--- src/rtl/keypad_hex_entry.sv ---
`default_nettype none
// ============================================================================
// Module   : keypad_hex_entry
// Function : 4x4 matrix keypad scanner with debounce. Each accepted press is
//            decoded to a hex digit and shifted into a 16-bit entry register.
// Revision : 1.0  initial release
// ============================================================================
module keypad_hex_entry #(
  parameter int SCAN_DIV     = 1000,
  parameter int DEBOUNCE_CNT = 200000
) (
  input  logic        clk,
  input  logic        RST,
  output logic [3:0]  KROW,
  input  logic [3:0]  KCOL,
  input  logic        clr,
  output logic [15:0] HEXS,
  output logic [2:0]  ndigits,
  output logic [3:0]  key_code,
  output logic        key_valid,
  output logic        key_down
);

  localparam int DIV_W = (SCAN_DIV > 1) ? $clog2(SCAN_DIV) : 1;
  localparam int CNT_W = $clog2(DEBOUNCE_CNT + 1);
  localparam logic [DIV_W-1:0] c_div_last = DIV_W'(SCAN_DIV - 1);
  localparam logic [CNT_W-1:0] c_deb_last = CNT_W'(DEBOUNCE_CNT - 1);

  typedef enum logic [1:0] {
    S_SCAN     = 2'd0,
    S_DEBOUNCE = 2'd1,
    S_HELD     = 2'd2,
    S_RELEASE  = 2'd3
  } state_t;

  state_t           r_state;
  state_t           w_state_nxt;
  logic [3:0]       r_col_m;
  logic [3:0]       r_col_s;
  logic [1:0]       r_row;
  logic [1:0]       r_col;
  logic [DIV_W-1:0] r_div;
  logic [DIV_W-1:0] w_div_nxt;
  logic [CNT_W-1:0] r_cnt;
  logic [CNT_W-1:0] w_cnt_nxt;
  logic             w_row_adv;
  logic             w_latch;
  logic             w_accept;
  logic             w_release_done;
  logic             w_sel_high;
  logic [1:0]       w_low_col;
  logic [1:0]       w_row_nxt;
  logic [3:0]       w_code;

  // Lowest-index low column wins when several keys share the scanned row
  assign w_low_col  = !r_col_s[0] ? 2'd0 :
                      !r_col_s[1] ? 2'd1 :
                      !r_col_s[2] ? 2'd2 : 2'd3;
  assign w_sel_high = r_col_s[r_col];
  assign w_row_nxt  = r_row + 2'd1;
  assign w_code     = {r_row, r_col};

  // Two-flop synchronizer for the asynchronous column inputs
  always_ff @(posedge clk or negedge RST) begin
    if (!RST) begin
      r_col_m <= 4'hF;
      r_col_s <= 4'hF;
    end else begin
      r_col_m <= KCOL;
      r_col_s <= r_col_m;
    end
  end

  // State register plus the scan divider and debounce counter
  always_ff @(posedge clk or negedge RST) begin
    if (!RST) begin
      r_state <= S_SCAN;
      r_div   <= '0;
      r_cnt   <= '0;
    end else begin
      r_state <= w_state_nxt;
      r_div   <= w_div_nxt;
      r_cnt   <= w_cnt_nxt;
    end
  end

  // Next-state logic: scan rows, then debounce press, hold, debounce release
  always_comb begin
    w_state_nxt    = r_state;
    w_div_nxt      = r_div;
    w_cnt_nxt      = r_cnt;
    w_row_adv      = 1'b0;
    w_latch        = 1'b0;
    w_accept       = 1'b0;
    w_release_done = 1'b0;
    case (r_state)
      S_SCAN: begin
        if (r_div == c_div_last) begin
          w_div_nxt = '0;
          if (r_col_s != 4'hF) begin
            w_latch     = 1'b1;
            w_cnt_nxt   = '0;
            w_state_nxt = S_DEBOUNCE;
          end else begin
            w_row_adv = 1'b1;
          end
        end else begin
          w_div_nxt = r_div + 1'b1;
        end
      end
      S_DEBOUNCE: begin
        if (w_sel_high) begin
          // A bounce abandons this key; scanning resumes on the next row
          w_cnt_nxt   = '0;
          w_row_adv   = 1'b1;
          w_state_nxt = S_SCAN;
        end else if (r_cnt == c_deb_last) begin
          w_cnt_nxt   = '0;
          w_accept    = 1'b1;
          w_state_nxt = S_HELD;
        end else begin
          w_cnt_nxt = r_cnt + 1'b1;
        end
      end
      S_HELD: begin
        if (w_sel_high) begin
          w_cnt_nxt   = '0;
          w_state_nxt = S_RELEASE;
        end
      end
      S_RELEASE: begin
        if (!w_sel_high) begin
          w_cnt_nxt   = '0;
          w_state_nxt = S_HELD;
        end else if (r_cnt == c_deb_last) begin
          w_cnt_nxt      = '0;
          w_row_adv      = 1'b1;
          w_release_done = 1'b1;
          w_state_nxt    = S_SCAN;
        end else begin
          w_cnt_nxt = r_cnt + 1'b1;
        end
      end
      default: w_state_nxt = S_SCAN;
    endcase
  end

  // Row drive and latched key position; the row is frozen outside SCAN
  always_ff @(posedge clk or negedge RST) begin
    if (!RST) begin
      r_row <= 2'd0;
      r_col <= 2'd0;
      KROW  <= 4'b1110;
    end else begin
      if (w_row_adv) begin
        r_row <= w_row_nxt;
        KROW  <= ~(4'b0001 << w_row_nxt);
      end
      if (w_latch) begin
        r_col <= w_low_col;
      end
    end
  end

  // Entry register, digit count and key status outputs
  always_ff @(posedge clk or negedge RST) begin
    if (!RST) begin
      HEXS      <= 16'h0000;
      ndigits   <= 3'd0;
      key_code  <= 4'h0;
      key_valid <= 1'b0;
      key_down  <= 1'b0;
    end else begin
      key_valid <= w_accept;
      if (w_accept) begin
        key_code <= w_code;
        if (clr) begin
          HEXS    <= {12'h000, w_code};
          ndigits <= 3'd1;
        end else begin
          HEXS <= {HEXS[11:0], w_code};
          if (ndigits != 3'd4) begin
            ndigits <= ndigits + 3'd1;
          end
        end
      end else if (clr) begin
        HEXS    <= 16'h0000;
        ndigits <= 3'd0;
      end
      if (w_accept) begin
        key_down <= 1'b1;
      end else if (w_release_done) begin
        key_down <= 1'b0;
      end
    end
  end

endmodule
`default_nettype wire

--- config.mk ---
export PLATFORM = asap7
export DESIGN_NAME = keypad_hex_entry
export DESIGN_NICKNAME = d
export VERILOG_FILES = /design/src/rtl/keypad_hex_entry.sv
export SDC_FILE = /design/constraint.sdc
export NUM_CORES = 1
export LEC_CHECK = 0
export BUFFER_PORTS_ARGS = -buffer_cell BUFx2_ASAP7_75t_R
export CAP_MARGIN = 20
export CORE_MARGIN = 1.5
export CORE_UTILIZATION = 55
export CORNER = TC
export DETAILED_ROUTE_END_ITERATION = 7
export GPL_TIMING_DRIVEN = 0
export PLACE_DENSITY = 0.76
export RECOVER_POWER = 50
export SYNTH_ARGS = -nofsm -noshare
export SYNTH_HDL_FRONTEND = slang
export SYNTH_SLANG_ARGS = --single-unit
--- constraint.sdc ---
# times in ps, capacitances in fF
create_clock -name clk -period 350 [get_ports clk]
set_input_delay 17.5 -clock clk [delete_from_list [all_inputs] [get_ports clk]]
set_output_delay 17.5 -clock clk [all_outputs]
set_load 10 [all_outputs]
Yosys cells after proc, flatten, opt, wreduce, memory -nomap -nowiden:

Cells that the tools add are included.

* register bits after elaboration: 71
* bits of input ports: 7
* output and inout bits: 29

* add/subtract/negate cells: 4
* $lt $le $gt $ge: 1
* eq/ne operators: 12
* shifts and indexed selects: 1
* multiplexer cells: 42
* bitwise gates (word level): 1
* reductions and logical operators: 7

Operator list (number)
* two-way mux 18 bit: 6
* one-hot mux 18 bit (4 select lines): 1
* two-way mux 16 bit: 3
* adder 18 x 1 -> 18 bit, second input constant: 1
* equality test 18 bit, second input constant: 1
* two-way mux 2 bit: 9
* two-way mux 1 bit: 15
* two-way mux 3 bit: 4
* adder 10 x 1 -> 10 bit, second input constant: 1
* equality test 10 bit, second input constant: 1
* two-way mux 10 bit: 1
* != test 3 bit, second input constant: 3
* one-hot mux 2 bit (4 select lines): 1
* != test 2 bit, second input constant: 3
* nonzero test 2 bit: 3
* AND reduction 5 bit: 1
* equality test 2 bit, second input constant: 2
* != test 4 bit, second input constant: 1
* NOT 4 bit: 1
* left shift 1 x 2 -> 4 bit, first input constant: 1
* adder 3 x 1 -> 3 bit, second input constant: 1
* < comparator 2 x 3 -> 1 bit, second input constant: 1
* one-hot mux 1 bit (3 select lines): 1
* AND reduction 3 bit: 1
* other kinds (5): 5

Depth between registers and ports, before layout:

Gate-level depths: netlist of run 1.

* depth in word-level cells: 6
* depth in mapped cells: 8

Worst setup path after synthesis of run 1:

OpenSTA, ideal clock, no wires.

* path kind: flip-flop to flip-flop
* start point: reg r_div[6]
* end point: reg r_cnt[5]
* library setup time: 19.7 ps
* arrival: 290.4 ps
* slack: 39.9 ps
* cell stages (with the launch flop): 8
* buffers on the path: 1
* clock period less this slack: 310.1 ps
* path through: DFFASRHQNx1 OR4x1 OR3x1 OAI21x1 BUFx6f AND4x2 AO21x1 OA211x2

* word-level cells in the longest chain between the ends: 3

Ends and longest elaborated chain
* from (decl): line 42 `logic [DIV_W-1:0] r_div;`
* from (signal assigned): line 82 `r_div <= w_div_nxt;`
* equality test 10 bit: line 98 `if (r_div == c_div_last) begin`
* != test 2 bit (no line)
* AND reduction 3 bit (no line)
* to (signal assigned): line 83 `r_cnt <= w_cnt_nxt;`
* to (decl): line 44 `logic [CNT_W-1:0] r_cnt;`

Every way passes these cells.
A chain may end at the register's enable or synchronous reset.

Worst setup path in the final report of run 1:

Ends and elaborated chain as after synthesis.

==> results by stage, run 1 <==
Synthesis:
- In this run the mean area of a mapped cell was ~0.15 sq um.
- The synthesis-stage register bit count is 71.
- Sequential cells were found to cover about half of the synthesized design area.
- The count of cell types in the netlist is 38.
- Summing the areas of all compound-gate instances in the mapped netlist gives 13.4% of the synthesized area.
- The cell count after synthesis came out at 345.
- The fraction of the mapped netlist area in adder cells is 0%.
- The basic-gate share of the synthesized area counting and, or, nand and nor cells is 22.0%.
- The total of warnings raised by yosys is 1.
- The fraction of synthesized cell area in xor and xnor cells is ~5.5%.
- The mapped netlist covers 52.7 sq um.
- After synthesis, the largest family of logic cells by area is simple AND/OR/NAND/NOR gates.

Critical path:
- Walking the worst path, the cells encountered are OR4x1 -> OR3x1 -> OAI21x1 -> BUFx6f -> AND4x2 -> AO21x1 -> OA211x2.
- At the worst endpoint, the required time is a little under 400 ps.
- The source of the worst register-to-register timing path is r_div[6].
- On the worst path, the slowest cell contributes a delay of about 82 ps.
- STA puts the critical path data arrival time at roughly 380 ps.
- The total buffers and inverters traversed by the critical path is 1.
- Broken down by cell family, the worst path's largest delay share belongs to simple AND/OR/NAND/NOR gates.
- The setup slack on the worst flop-to-flop path is 17 ps.
- The type of the setup path with the least slack is flip-flop to flip-flop.
- The maximum fanout encountered on the critical timing path is 10.
- Counting buffers and inverters, the worst setup path is 7 cells deep.
- In this run the critical register-to-register path is captured at r_cnt[5].
- The number of cell instances on the worst register-to-register path is 7.
- The critical path's slowest cell is DFFASRHQNx1_ASAP7_75t_R.
- STA classifies the critical path startpoint as a flip-flop.
- The type of destination of the critical path is a flip-flop.

Die:
- The vertical die dimension is 12.8 um.
- The top-level I/O count is 36.
- The area enclosed by the die boundary is 164 sq um.
- The floorplan row count is 35.
- The core footprint is 92.4 sq um.
- The horizontal die dimension is between 10 and 15 um.
- The initial core utilization is 57.1%.

Place:
- The HPWL after detailed placement is 643 um.
- The count of input and output buffers is 35.
- The cell count after placement is around 520.
- The placed standard-cell area is between 60 and 70 sq um.
- At the end of routability-driven placement, the weighted congestion stood at between 0.5 and 0.6.

Layout:
- The post-layout instance count excluding filler cells is 560.
- Cells fill ~69% of the core in the end.
- The area added between synthesis and finish is 20.6%.
- Leaving out fill and tap cells, the most frequent cell in the layout is BUFx2_ASAP7_75t_R.
- The repair_antennas step left the layout with diodes totalling 0.
- In the layout the commonest cells are BUFx2_ASAP7_75t_R (75), DFFASRHQNx1_ASAP7_75t_R (71), TIEHIx1_ASAP7_75t_R (71).
- Cells with a size suffix above 1 make up 38.0% of the layout.
- The final cell area excluding filler cells is about 64 sq um.
- For this run, the post-layout net count is a little under 500.

Drt:
- After detailed routing, no signal wire sits above M5.
- After detailed routing, the total wire length is around 870 um.
- The number of vias per cell after detailed routing is approximately 6.3.
- The average wire per standard cell is 1.56 um.
- The via count is 3513.
- After detailed routing, the wire length on M2 is 349 um.
- For this block, the initial DRC count from the detailed router was 110.
- The detailed-routed wire length on M3 is between 400 and 500 um.
- In the routed design, unresolved DRC markers number 0.
- The count of TritonRoute iterations in the first routing pass is 2.
- The count of nets left with antenna violations after detail routing is 0.
- Summed over all nets, wire length on M4 after detailed routing comes to 66 um.

Clock tree:
- The H-tree generated during clock tree synthesis spans 3 levels.
- The number of post-CTS setup repair buffers is 0.
- TritonCTS built the clock tree.
- The CTS buffer count is 9.
- The maximum number of buffers from clock root to sink is 2.
- The clock reaches the later pin of the worst-skew pair after around 63 ps.
- CTS saw 71 sinks.
- In this run the clock root is driven by a BUFx2_ASAP7_75t_R.
- The clock-pin slew on the worst setup and hold paths is 35 ps.

Timing:
- Setup repair after global routing left no endpoint under its margin.
- Setup violations remaining at the end of the flow were counted as 0.
- The worst hold-check slack is 8.99 ps.
- The headroom to the max-slew limit is 54.1%.
- The count of pins over their slew limit is 0.
- The final period demand of the worst path is around 330 ps.
- On the final layout, the worst clock skew is between 7 and 8 ps.
- The slew at the pin with the worst max-slew slack is about 150 ps.
- For the final routed database, the setup TNS stands at 0 ps.
- The share of the clock period used by the worst path is 95.2%.
- The number of hold violations in the final report came to 0.
- Derived from the worst setup path, the maximum achievable clock frequency is between 3000 and 4000 MHz.

Global route:
- The first global-routing pass estimated 1490 um of wire.
- The overall fraction of global-route tracks in use is ~6.8%.
- The maximum number of pins on one net before global-route repair is 30.
- The number of global-route vias before repair is between 3k and 4k.
- Global routing finished with a remaining overflow of 0.

Hold path:
- The worst-case hold path end point is HEXS[3].
- The worst min-delay path startpoint is clr.
- Counting instances, the worst hold path has a depth of 5.
- The min-delay analysis places its worst path in the category input port to flip-flop.

Pwr:
- Across the VDD grid, the largest voltage drop is between 0.0015 and 0.002 V.
- The cell leakage power is about 53 nW.
- The ratio of total power to cell area is between 4000 and 5000 nW/um^2.

Job:
- The number of maximum-capacitance constraint violations is 0.

Run status:
- The run finished with clean final reports.
per-stage QoR:
step,worst slack [ps],power (W)
final,16.9,0.000299
after global routing,6.09,0.000311
after CTS,15.9,0.000302
after detailed placement,23.8,0.000161
after global placement,25.5,0.000159
after floorplan,39.9,0.000153
power by group:
part	internal, W	switching (W)	total [W]
clock	0.0000601	0.0000803	0.000140
combinational	0.00000559	0.0000136	0.0000192
sequential	0.000139	0.000000816	0.000140
state kept, by name (all words and copies together) (netlist names), 2 cells and up:
name      flops
r_div        10
r_col_s       4
ndigits       3
r_cnt        18
HEXS         16
KROW          4
key_code      4
r_col         2
r_col_m       4
r_row         2
r_state       2
logic make-up (layout without fill, tap and decap cells):
kind of cell | after synthesis | in the layout
flip-flops | 71 | 71
XOR/XNOR | 18 | 18
AND/OR/NAND/NOR | 116 | 116
buffers and inverters | 74 | 149
AO/OA/AOI/OAI | 65 | 65
other | 1 | 71
worst max path at each step:
stage | start | endpoint | slack (ps)
final | r_div[6] | r_cnt[5] | 17
after global routing | r_div[6] | r_cnt[5] | 6
after CTS | r_div[6] | r_cnt[5] | 16
after detailed placement | r_div[6] | r_cnt[5] | 24
after global placement | r_div[6] | r_cnt[5] | 25
after floorplan | r_div[6] | r_cnt[5] | 40
cells in the mapped netlist:
cell type,instances,area share (%)
OR3x1_ASAP7_75t_R,15,2.5
NOR2x1_ASAP7_75t_R,3,0.50
DFFASRHQNx1_ASAP7_75t_R,71,51
OA21x2_ASAP7_75t_R,13,2.5
NOR2x2_ASAP7_75t_R,1,0.28
AND2x2_ASAP7_75t_R,8,1.3
AND4x1_ASAP7_75t_R,11,2.1
BUFx6f_ASAP7_75t_R,5,1.4
XOR2x2_ASAP7_75t_R,5,1.5
OR4x2_ASAP7_75t_R,4,0.89
NAND2x1_ASAP7_75t_R,14,2.3
OR4x1_ASAP7_75t_R,10,1.9
BUFx2_ASAP7_75t_R,4,0.55
OR3x2_ASAP7_75t_R,2,0.39
AND3x1_ASAP7_75t_R,13,2.2
INVx1_ASAP7_75t_R,61,5.1
NAND3x1_ASAP7_75t_R,1,0.30
OR5x1_ASAP7_75t_R,2,0.44
OR2x6_ASAP7_75t_R,1,0.33
XNOR2x2_ASAP7_75t_R,13,4.0
AND4x2_ASAP7_75t_R,1,0.22
OR2x4_ASAP7_75t_R,1,0.22
OA22x2_ASAP7_75t_R,1,0.28
OA211x2_ASAP7_75t_R,20,4.4
NAND2x2_ASAP7_75t_R,1,0.28
AOI211x1_ASAP7_75t_R,1,0.33
BUFx8_ASAP7_75t_R,1,0.33
AND2x4_ASAP7_75t_R,9,2.5
OAI21x1_ASAP7_75t_R,13,2.9
NOR3x1_ASAP7_75t_R,1,0.30
AO21x1_ASAP7_75t_R,13,2.2
BUFx3_ASAP7_75t_R,2,0.33
BUFx4f_ASAP7_75t_R,1,0.22
AO21x2_ASAP7_75t_R,1,0.19
AOI21x1_ASAP7_75t_R,3,0.66
AND5x1_ASAP7_75t_R,1,0.22
TIEHIx1_ASAP7_75t_R,1,0.083
OR2x2_ASAP7_75t_R,17,2.8
metal layers:
layer  GRT usage [%]  vias up
M7                 0        -
M6                 0        0
M5              1.99        0
M4              1.79       27
M3              14.1      152
M2              15.4     1982
M1                 -     1352
what timing repair did:
item	in CTS	in global routing
resized for setup	0	0
endpoints found under the hold margin	34	0
hold buffers	22	0
tightest hold or removal path, stage by stage:
cell                 delay (ps)
BUFx2_ASAP7_75t_R            13
BUFx2_ASAP7_75t_R            17
BUFx2_ASAP7_75t_R            19
OR3x1_ASAP7_75t_R            17
OAI21x1_ASAP7_75t_R           7
final cells by class:
class	count	area (sq um)
timing repair buffer	59	4.30
buffer	13	1.49
tie	71	3.11
multi-input combinational	199	21.6
inverter	61	2.67
clock inverter	2	0.146
fill	479	28.8
clock buffer	14	1.28
tap	70	2.04
sequential	71	26.9
No activity file was read; power rests on OpenSTA's default activity.
==> inputs of run 2 (changes only) <==
--- a/config.mk
+++ b/config.mk
@@ -7,12 +7,13 @@
 export LEC_CHECK = 0
 export BUFFER_PORTS_ARGS = -buffer_cell BUFx2_ASAP7_75t_R
 export CAP_MARGIN = 20
-export CORE_MARGIN = 1.5
-export CORE_UTILIZATION = 55
+export CORE_ASPECT_RATIO = 0.9
+export CORE_MARGIN = 0.5
+export CORE_UTILIZATION = 48
 export CORNER = TC
 export DETAILED_ROUTE_END_ITERATION = 7
 export GPL_TIMING_DRIVEN = 0
-export PLACE_DENSITY = 0.76
+export PLACE_DENSITY = 0.68
 export RECOVER_POWER = 50
 export SYNTH_ARGS = -nofsm -noshare
 export SYNTH_HDL_FRONTEND = slang
==> run 2 against run 1 <==
  * Critical path depth unchanged
  * Clock skew down 2.9 ps
  * Utilization down 9.2 points
  * Clock power up 12%
  * Global-route usage up 1.5 points
  * Largest power group is now the clock network
  * Highest routed layer unchanged
==> results by stage, run 2 (synthesis results as in run 1) <==
Layout:
- Commonest non-fill, non-tap cells in the layout: DFFASRHQNx1_ASAP7_75t_R (71), TIEHIx1_ASAP7_75t_R (71), INVx1_ASAP7_75t_R (61) (was BUFx2_ASAP7_75t_R (75), DFFASRHQNx1_ASAP7_75t_R (71), TIEHIx1_ASAP7_75t_R (71)).
- The multi-input combinational cell area is 21.6 sq um (unchanged).
- The top register by number of flip-flops is r_cnt (unchanged).
- Largest registers: r_cnt x18, HEXS x16, r_div x10 (unchanged).
- The proportion of layout cells with a drive suffix above 1 was 37.4% (was 38.0%).
- The number of flip-flops in the largest register came to 18 (unchanged).
- The area added between synthesis and finish came to 20.5% (was 20.6%).
- The final antenna diode count is 0 (unchanged).
- The number of nets in the layout was 488 (was 492).
- The register area is 26.9 sq um (unchanged).
- The final cell area excluding filler cells is 63.5 sq um (about the same).
- The fill cell total of the finished layout is 596 (was 479).

Timing:
- The fmax is 3000 MHz (about the same).
- The share of the clock period used by the worst path was 95.2% (about the same).
- The slew at the pin with the worst max-slew slack was 125 ps (was 147 ps).
- The setup-violating endpoint count in the final report is 0 (unchanged).
- The final period demand of the worst path is 333 ps (about the same).
- The count of pins over their slew limit is 0 (unchanged).
- The worst hold-check slack is 3.97 ps (was 8.99 ps).
- Setup repair after global routing missed its margin: no (unchanged).
- The headroom to the max-slew limit came to 61.0% (was 54.1%).
- The number of hold violations in the final report was 0 (unchanged).
- The maximum clock skew at final layout is 4.29 ps (was 7.24 ps).
- The final-layout setup total negative slack is 0 ps (unchanged).

Global route:
- The number of global-route vias before repair is 3268 (was 3344).
- The global-route wire length before repair came to 1450 um (was 1490 um).
- The sum of overflow across all layers after global routing is 0 (unchanged).
- The maximum number of pins on one net before global-route repair was 28 (was 30).
- The overall fraction of global-route tracks in use is 8.35% (was 6.80%).

Clock tree:
- The sink count of the clock tree was 71 (unchanged).
- The depth of the CTS H-tree is 3 (unchanged).
- The clock network latency to the later pin of the worst-skew pair came to 63 ps (about the same).
- The number of gates resized after cts was 0 (unchanged).
- The root buffer cell was BUFx4_ASAP7_75t_R (was BUFx2_ASAP7_75t_R).
- The CTS buffer count came to 9 (unchanged).
- The maximum number of buffers from clock root to sink came to 2 (unchanged).
- The TritonCTS clock tree is built (unchanged).
- The clock-pin slew on the worst setup and hold paths is 25 ps (was 35 ps).

Drt:
- The average wire per standard cell is 1.54 um (was 1.56 um).
- The via count was 3452 (was 3513).
- The detailed-routed wire length on M3 is 427 um (was 433 um).
- The M4 wirelength from detailed routing was 53 um (was 66 um).
- The count of TritonRoute iterations in the first routing pass came to 3 (was 2).
- The count of nets left with antenna violations after detail routing is 0 (unchanged).
- The total wire length after detailed routing is 857 um (was 873 um).
- The number of vias per cell after detailed routing is 6.19 (was 6.27).
- The violation count after the first detailed-route iteration is 99 (was 110).
- The length of routed wiring on M2 is 356 um (was 349 um).
- The final routed DRC violation total is 0 (unchanged).

Pwr:
- The ratio of total power to cell area is 4970 nW/um^2 (was 4710 nW/um^2).
- The internal power of the cells is 0.000209 W (was 0.000205 W).
- The switching power is 0.000107 W (was 0.0000947 W).
- The share of total power in combinational logic is 5.8% (was 6.4%).
- The worst IR drop on VDD was 0.00202 V (was 0.00155 V).
- The clock share of power is 49.8% (was 46.9%).
- The cell leakage power was 52.6 nW (about the same).
- The power share of the sequential group is 44.4% (was 46.7%).
- The switching share of power came to 33.9% (was 31.6%).

Critical path:
- The type of destination of the critical path is a flip-flop (unchanged).
- The startpoint class of the critical path was a flip-flop (unchanged).
- The critical path's slowest cell is DFFASRHQNx1_ASAP7_75t_R (unchanged).
- The worst endpoint data arrival time was 378 ps (about the same).
- The maximum fanout encountered on the critical timing path is 10 (unchanged).
- Cell breakdown of the critical path: OR4x1 -> OR3x1 -> OAI21x1 -> BUFx6f -> AND4x2 -> AO21x1 -> OA211x2 (unchanged).
- The stage delay of the slowest cell on the critical path was 80 ps (was 82 ps).
- The type of the setup path with the least slack is flip-flop to flip-flop (unchanged).
- The endpoint required time on the critical path is 395 ps (about the same).

Job:
- The number of maximum-capacitance constraint violations was 0 (unchanged).

Die:
- The horizontal die dimension is 12.0 um (was 12.8 um).
- The floorplan row count is 36 (was 35).
- The area enclosed by the die boundary came to 132 sq um (was 164 sq um).
- The core footprint is 107 sq um (was 92.4 sq um).
- The top-level I/O count is 36 (unchanged).
- The initial core utilization is 49.5% (was 57.1%).
- The vertical die dimension is 10.9 um (was 12.8 um).

Place:
- The count of input and output buffers came to 35 (unchanged).
- The global placer's final weighted congestion is 0.530 (was 0.521).
- The placed standard-cell area came to 61.1 sq um (was 60.9 sq um).
- The HPWL after detailed placement is 619 um (was 643 um).

Hold path:
- The path type of the worst min-delay path is input port to flip-flop (unchanged).

Run status:
- Status: completed (unchanged).
-- run 2: changes by cell type in the layout (fill, tap and decap cells not counted), sizes merged --
cell	previous run	this run
INV	63	67
BUF	86	78
-- run 2: cell type report --
class | instances | area share [%]
tie | 71 | 4.89
buffer | 13 | 2.34
tap | 72 | 3.31
clock buffer | 10 | 1.72
clock inverter | 6 | 0.849
inverter | 61 | 4.20
multi-input combinational | 199 | 34.0
timing repair buffer | 55 | 6.31
sequential | 71 | 42.4
-- run 2: power groups by stage --
stage               clock [W]  sequential [W]  combinational (W)
global placement            0        0.000145          0.0000145
global route         0.000166        0.000140          0.0000200
detailed placement          0        0.000145          0.0000169
CTS                  0.000160        0.000140          0.0000202
floorplan                   0        0.000145         0.00000806
finish               0.000157        0.000140          0.0000185
-- run 2: layer usage --
layer	global-route usage, %	vias up	part of all wire (%)
M6	0	0	0
M1	-	1344	-
M7	0	-	0
M5	2.53	0	2.2
M2	19.8	1946	42
M4	1.97	27	6.2
M3	16.7	135	50
-- run 2: timing repair --
item | in CTS | in global routing
setup endpoints to repair | 0 | 0
hold endpoints to repair | 30 | 0
hold buffers | 18 | 0
setup buffers | 0 | 0
-- run 2: critical path: cells and delay by family, from the launching register on --
family / cells / cell delay [ps]
AND/OR/NAND/NOR: 3 / 130
flip-flops: 1 / 80
AO/OA/AOI/OAI: 3 / 75
buffers and inverters: 1 / 29
-- run 2: metrics by stage --
stage               setup WS, ps  instances  total power, W  util (%)
floorplan                   39.9        415        0.000153         -
finish                      16.8        558        0.000316      59.6
global route                4.65        558        0.000327      59.6
CTS                         15.7        558        0.000320      60.1
global placement            23.6        522        0.000159      56.7
detailed placement          21.2        524        0.000162      57.3
-- run 2: path summary, 6_finish.rpt --
| kind | slack [ps] | endpoint | cells after the start | from |
|---|---|---|---|---|
| worst max-delay path | 17 | r_cnt[5] | 7 | r_div[6] |
| worst min-delay path | 4 | r_col_m[0] | 4 | KCOL[0] |
| worst max register to register | 17 | r_cnt[5] | 7 | r_div[6] |
| max in group asynchronous | 171 | KROW[3] | 6 | RST |
| worst min register to register | 44 | r_col_s[0] | 1 | r_col_m[0] |
| min in group asynchronous | 28 | r_cnt[14] | 5 | RST |
==> inputs of run 3 (changes only) <==
--- a/config.mk
+++ b/config.mk
@@ -9,11 +9,11 @@
 export CAP_MARGIN = 20
 export CORE_ASPECT_RATIO = 0.9
 export CORE_MARGIN = 0.5
-export CORE_UTILIZATION = 48
+export CORE_UTILIZATION = 45
 export CORNER = TC
 export DETAILED_ROUTE_END_ITERATION = 7
 export GPL_TIMING_DRIVEN = 0
-export PLACE_DENSITY = 0.68
+export PLACE_DENSITY = 0.65
 export RECOVER_POWER = 50
 export SYNTH_ARGS = -nofsm -noshare
 export SYNTH_HDL_FRONTEND = slang
==> run 3 against run 2 <==
  * Hold slack improved by 1.4 ps
  * Die area up 6.1%
  * Worst setup slack improved by 0.48 ps
  * Register-to-register slack barely moved
  * Non-clock buffer count up 1
  * Clock power about the same
  * Critical endpoint unchanged
==> results by stage, run 3 (synthesis results as in run 1) <==
Drt:
- The count of TritonRoute iterations in the first routing pass came to 4 (was 3).
- The average wire per standard cell came to 1.52 um (was 1.54 um).
- The number of vias per cell after detailed routing came to 6.12 (was 6.19).
- The via count came to 3436 (was 3452).
- The total wire length after detailed routing is 850 um (was 857 um).
- The violation count after the first detailed-route iteration is 97 (was 99).
- The final routed DRC violation total came to 0 (unchanged).
- The count of nets left with antenna violations after detail routing was 0 (unchanged).

Clock tree:
- The clock network latency to the later pin of the worst-skew pair was 63 ps (about the same).
- The number of gates resized after cts is 0 (unchanged).
- The maximum number of buffers from clock root to sink is 2 (unchanged).
- The clock-pin slew on the worst setup and hold paths is 22 ps (was 25 ps).
- The depth of the CTS H-tree is 3 (unchanged).
- The root buffer cell is BUFx4_ASAP7_75t_R (unchanged).
- The TritonCTS clock tree is built (unchanged).
- The sink count of the clock tree is 71 (unchanged).
- The number of post-CTS setup repair buffers came to 0 (unchanged).
- The CTS buffer count is 9 (unchanged).
- The cts-stage hold buffer count was 18 (unchanged).

Timing:
- The smallest setup slack after layout was 17.2 ps (was 16.8 ps).
- Setup repair after global routing missed its margin: no (unchanged).
- The number of hold violations in the final report is 0 (unchanged).
- The share of the clock period used by the worst path is 95.1% (was 95.2%).
- The setup-violating endpoint count in the final report is 0 (unchanged).
- The count of pins over their slew limit is 0 (unchanged).
- The final-layout setup total negative slack is 0 ps (unchanged).
- The slew at the pin with the worst max-slew slack came to 129 ps (was 125 ps).
- The fmax is 3010 MHz (was 3000 MHz).
- The maximum clock skew at final layout was 5.01 ps (was 4.29 ps).
- The headroom to the max-slew limit is 59.5% (was 61.0%).
- The final period demand of the worst path is 333 ps (about the same).

Global route:
- The global-route wire length before repair is 1410 um (was 1450 um).
- The overall fraction of global-route tracks in use is 8.08% (was 8.35%).
- The sum of overflow across all layers after global routing is 0 (unchanged).
- The maximum number of pins on one net before global-route repair is 29 (was 28).
- The number of global-route vias before repair came to 3142 (was 3268).

Pwr:
- The ratio of total power to cell area is 5020 nW/um^2 (was 4970 nW/um^2).
- The post-route total power was 0.000319 W (was 0.000316 W).
- The cell leakage power is 52.4 nW (was 52.6 nW).
- The worst IR drop on VDD is 0.00157 V (was 0.00202 V).

Hold path:
- The path type of the worst min-delay path is input port to flip-flop (unchanged).

Job:
- The number of maximum-capacitance constraint violations is 0 (unchanged).

Critical path:
- The setup slack on the worst flop-to-flop path came to 17 ps (about the same).
- The type of the setup path with the least slack is flip-flop to flip-flop (unchanged).
- The maximum fanout encountered on the critical timing path is 10 (unchanged).
- The startpoint class of the critical path is a flip-flop (unchanged).
- The number of cell instances on the worst register-to-register path is 7 (unchanged).
- The worst endpoint data arrival time is 378 ps (about the same).
- The reg-to-reg endpoint is r_cnt[5] (unchanged).
- The source of the worst register-to-register timing path is r_div[6] (unchanged).
- The endpoint required time on the critical path came to 396 ps (was 395 ps).
- The beginning of the critical path was r_div[6] (unchanged).
- The type of destination of the critical path is a flip-flop (unchanged).
- The end point of the critical path is r_cnt[5] (unchanged).

Place:
- The HPWL after detailed placement is 614 um (was 619 um).
- The worst setup slack after placement is 22.5 ps (was 21.2 ps).
- The cell count after placement was 526 (was 524).
- The global placer's final weighted congestion is 0.539 (was 0.530).
- The count of input and output buffers is 35 (unchanged).

Die:
- The initial core utilization came to 46.5% (was 49.5%).
- The floorplan row count is 37 (was 36).
- The core footprint came to 113 sq um (was 107 sq um).
- The horizontal die dimension was 12.4 um (was 12.0 um).
- The vertical die dimension is 11.3 um (was 10.9 um).
- The top-level I/O count is 36 (unchanged).
- The area enclosed by the die boundary came to 140 sq um (was 132 sq um).

Layout:
- The utilization of the core after routing is 56.1% (was 59.6%).
- The number of flip-flops in the largest register is 18 (unchanged).
- The register area is 26.9 sq um (unchanged).
- The top register by number of flip-flops is r_cnt (unchanged).
- The multi-input combinational cell area is 21.6 sq um (unchanged).
- The fill cell total of the finished layout is 602 (was 596).
- The area added between synthesis and finish came to 20.6% (was 20.5%).
- Commonest non-fill, non-tap cells in the layout: DFFASRHQNx1_ASAP7_75t_R (71), TIEHIx1_ASAP7_75t_R (71), BUFx2_ASAP7_75t_R (64) (was DFFASRHQNx1_ASAP7_75t_R (71), TIEHIx1_ASAP7_75t_R (71), INVx1_ASAP7_75t_R (61)).
- Largest registers: r_cnt x18, HEXS x16, r_div x10 (unchanged).
- The number of nets in the layout was 489 (was 488).
- The final antenna diode count was 0 (unchanged).
- The post-layout instance count excluding filler cells is 561 (was 558).
- The proportion of layout cells with a drive suffix above 1 came to 37.6% (was 37.4%).

Run status:
- Status: completed (unchanged).
-- run 3: worst min-delay path by stage --
stage | from | to | slack, ps | depth (start not counted)
after floorplan | RST | KROW[1] | -9 | 0
after global placement | KCOL[1] | r_col_m[1] | 23 | 1
after detailed placement | KCOL[1] | r_col_m[1] | 23 | 1
after CTS | KCOL[1] | r_col_m[1] | 3 | 4
after global routing | KCOL[2] | r_col_m[2] | 0.8 | 4
final | KCOL[2] | r_col_m[2] | 5 | 4
-- run 3: worst max-delay path: stages, from the launching register on --
cell                     delay [ps]
DFFASRHQNx1_ASAP7_75t_R          79
OR4x1_ASAP7_75t_R                51
OR3x1_ASAP7_75t_R                40
OAI21x1_ASAP7_75t_R              30
BUFx6f_ASAP7_75t_R               28
AND4x2_ASAP7_75t_R               38
AO21x1_ASAP7_75t_R               20
OA211x2_ASAP7_75t_R              27
-- run 3: metrics by stage --
stage               cell area [sq um]  hold slack [ps]
CTS                              64.1             2.56
finish                           63.6             5.33
detailed placement               61.1             23.0
global placement                 60.5             22.9
global route                     63.6            0.758
floorplan                        55.8            -9.17
-- run 3: routing by layer --
| layer | vias up | wire length [um] | global-route usage (%) |
|---|---|---|---|
| M1 | 1346 | - | - |
| M2 | 1897 | 360 | 19.8 |
| M3 | 163 | 401 | 15.0 |
| M4 | 30 | 63 | 2.18 |
| M5 | 0 | 24 | 3.21 |
| M6 | 0 | 0 | 0 |
| M7 | - | 0 | 0 |
-- run 3: power breakdown --
| part | switching (W) | leakage (nW) | internal [W] |
|---|---|---|---|
| Combinational | 0.0000134 | 39.9 | 0.00000517 |
| Clock | 0.0000820 | 2.00 | 0.0000783 |
| Sequential | 0.000000815 | 10.5 | 0.000140 |
| Total | 0.0000962 | 52.4 | 0.000223 |
-- run 3: area by class of cell --
cell class              instances  area share (%)
plain buffers                  13            2.18
clock buffers                  14            2.38
clock inverters                 2           0.252
inverters                      61            4.20
multi-input cells             199            34.0
flip-flops and latches         71            42.3
well taps                      74            3.39
tie cells                      71            4.88
repair buffers                 56            6.42
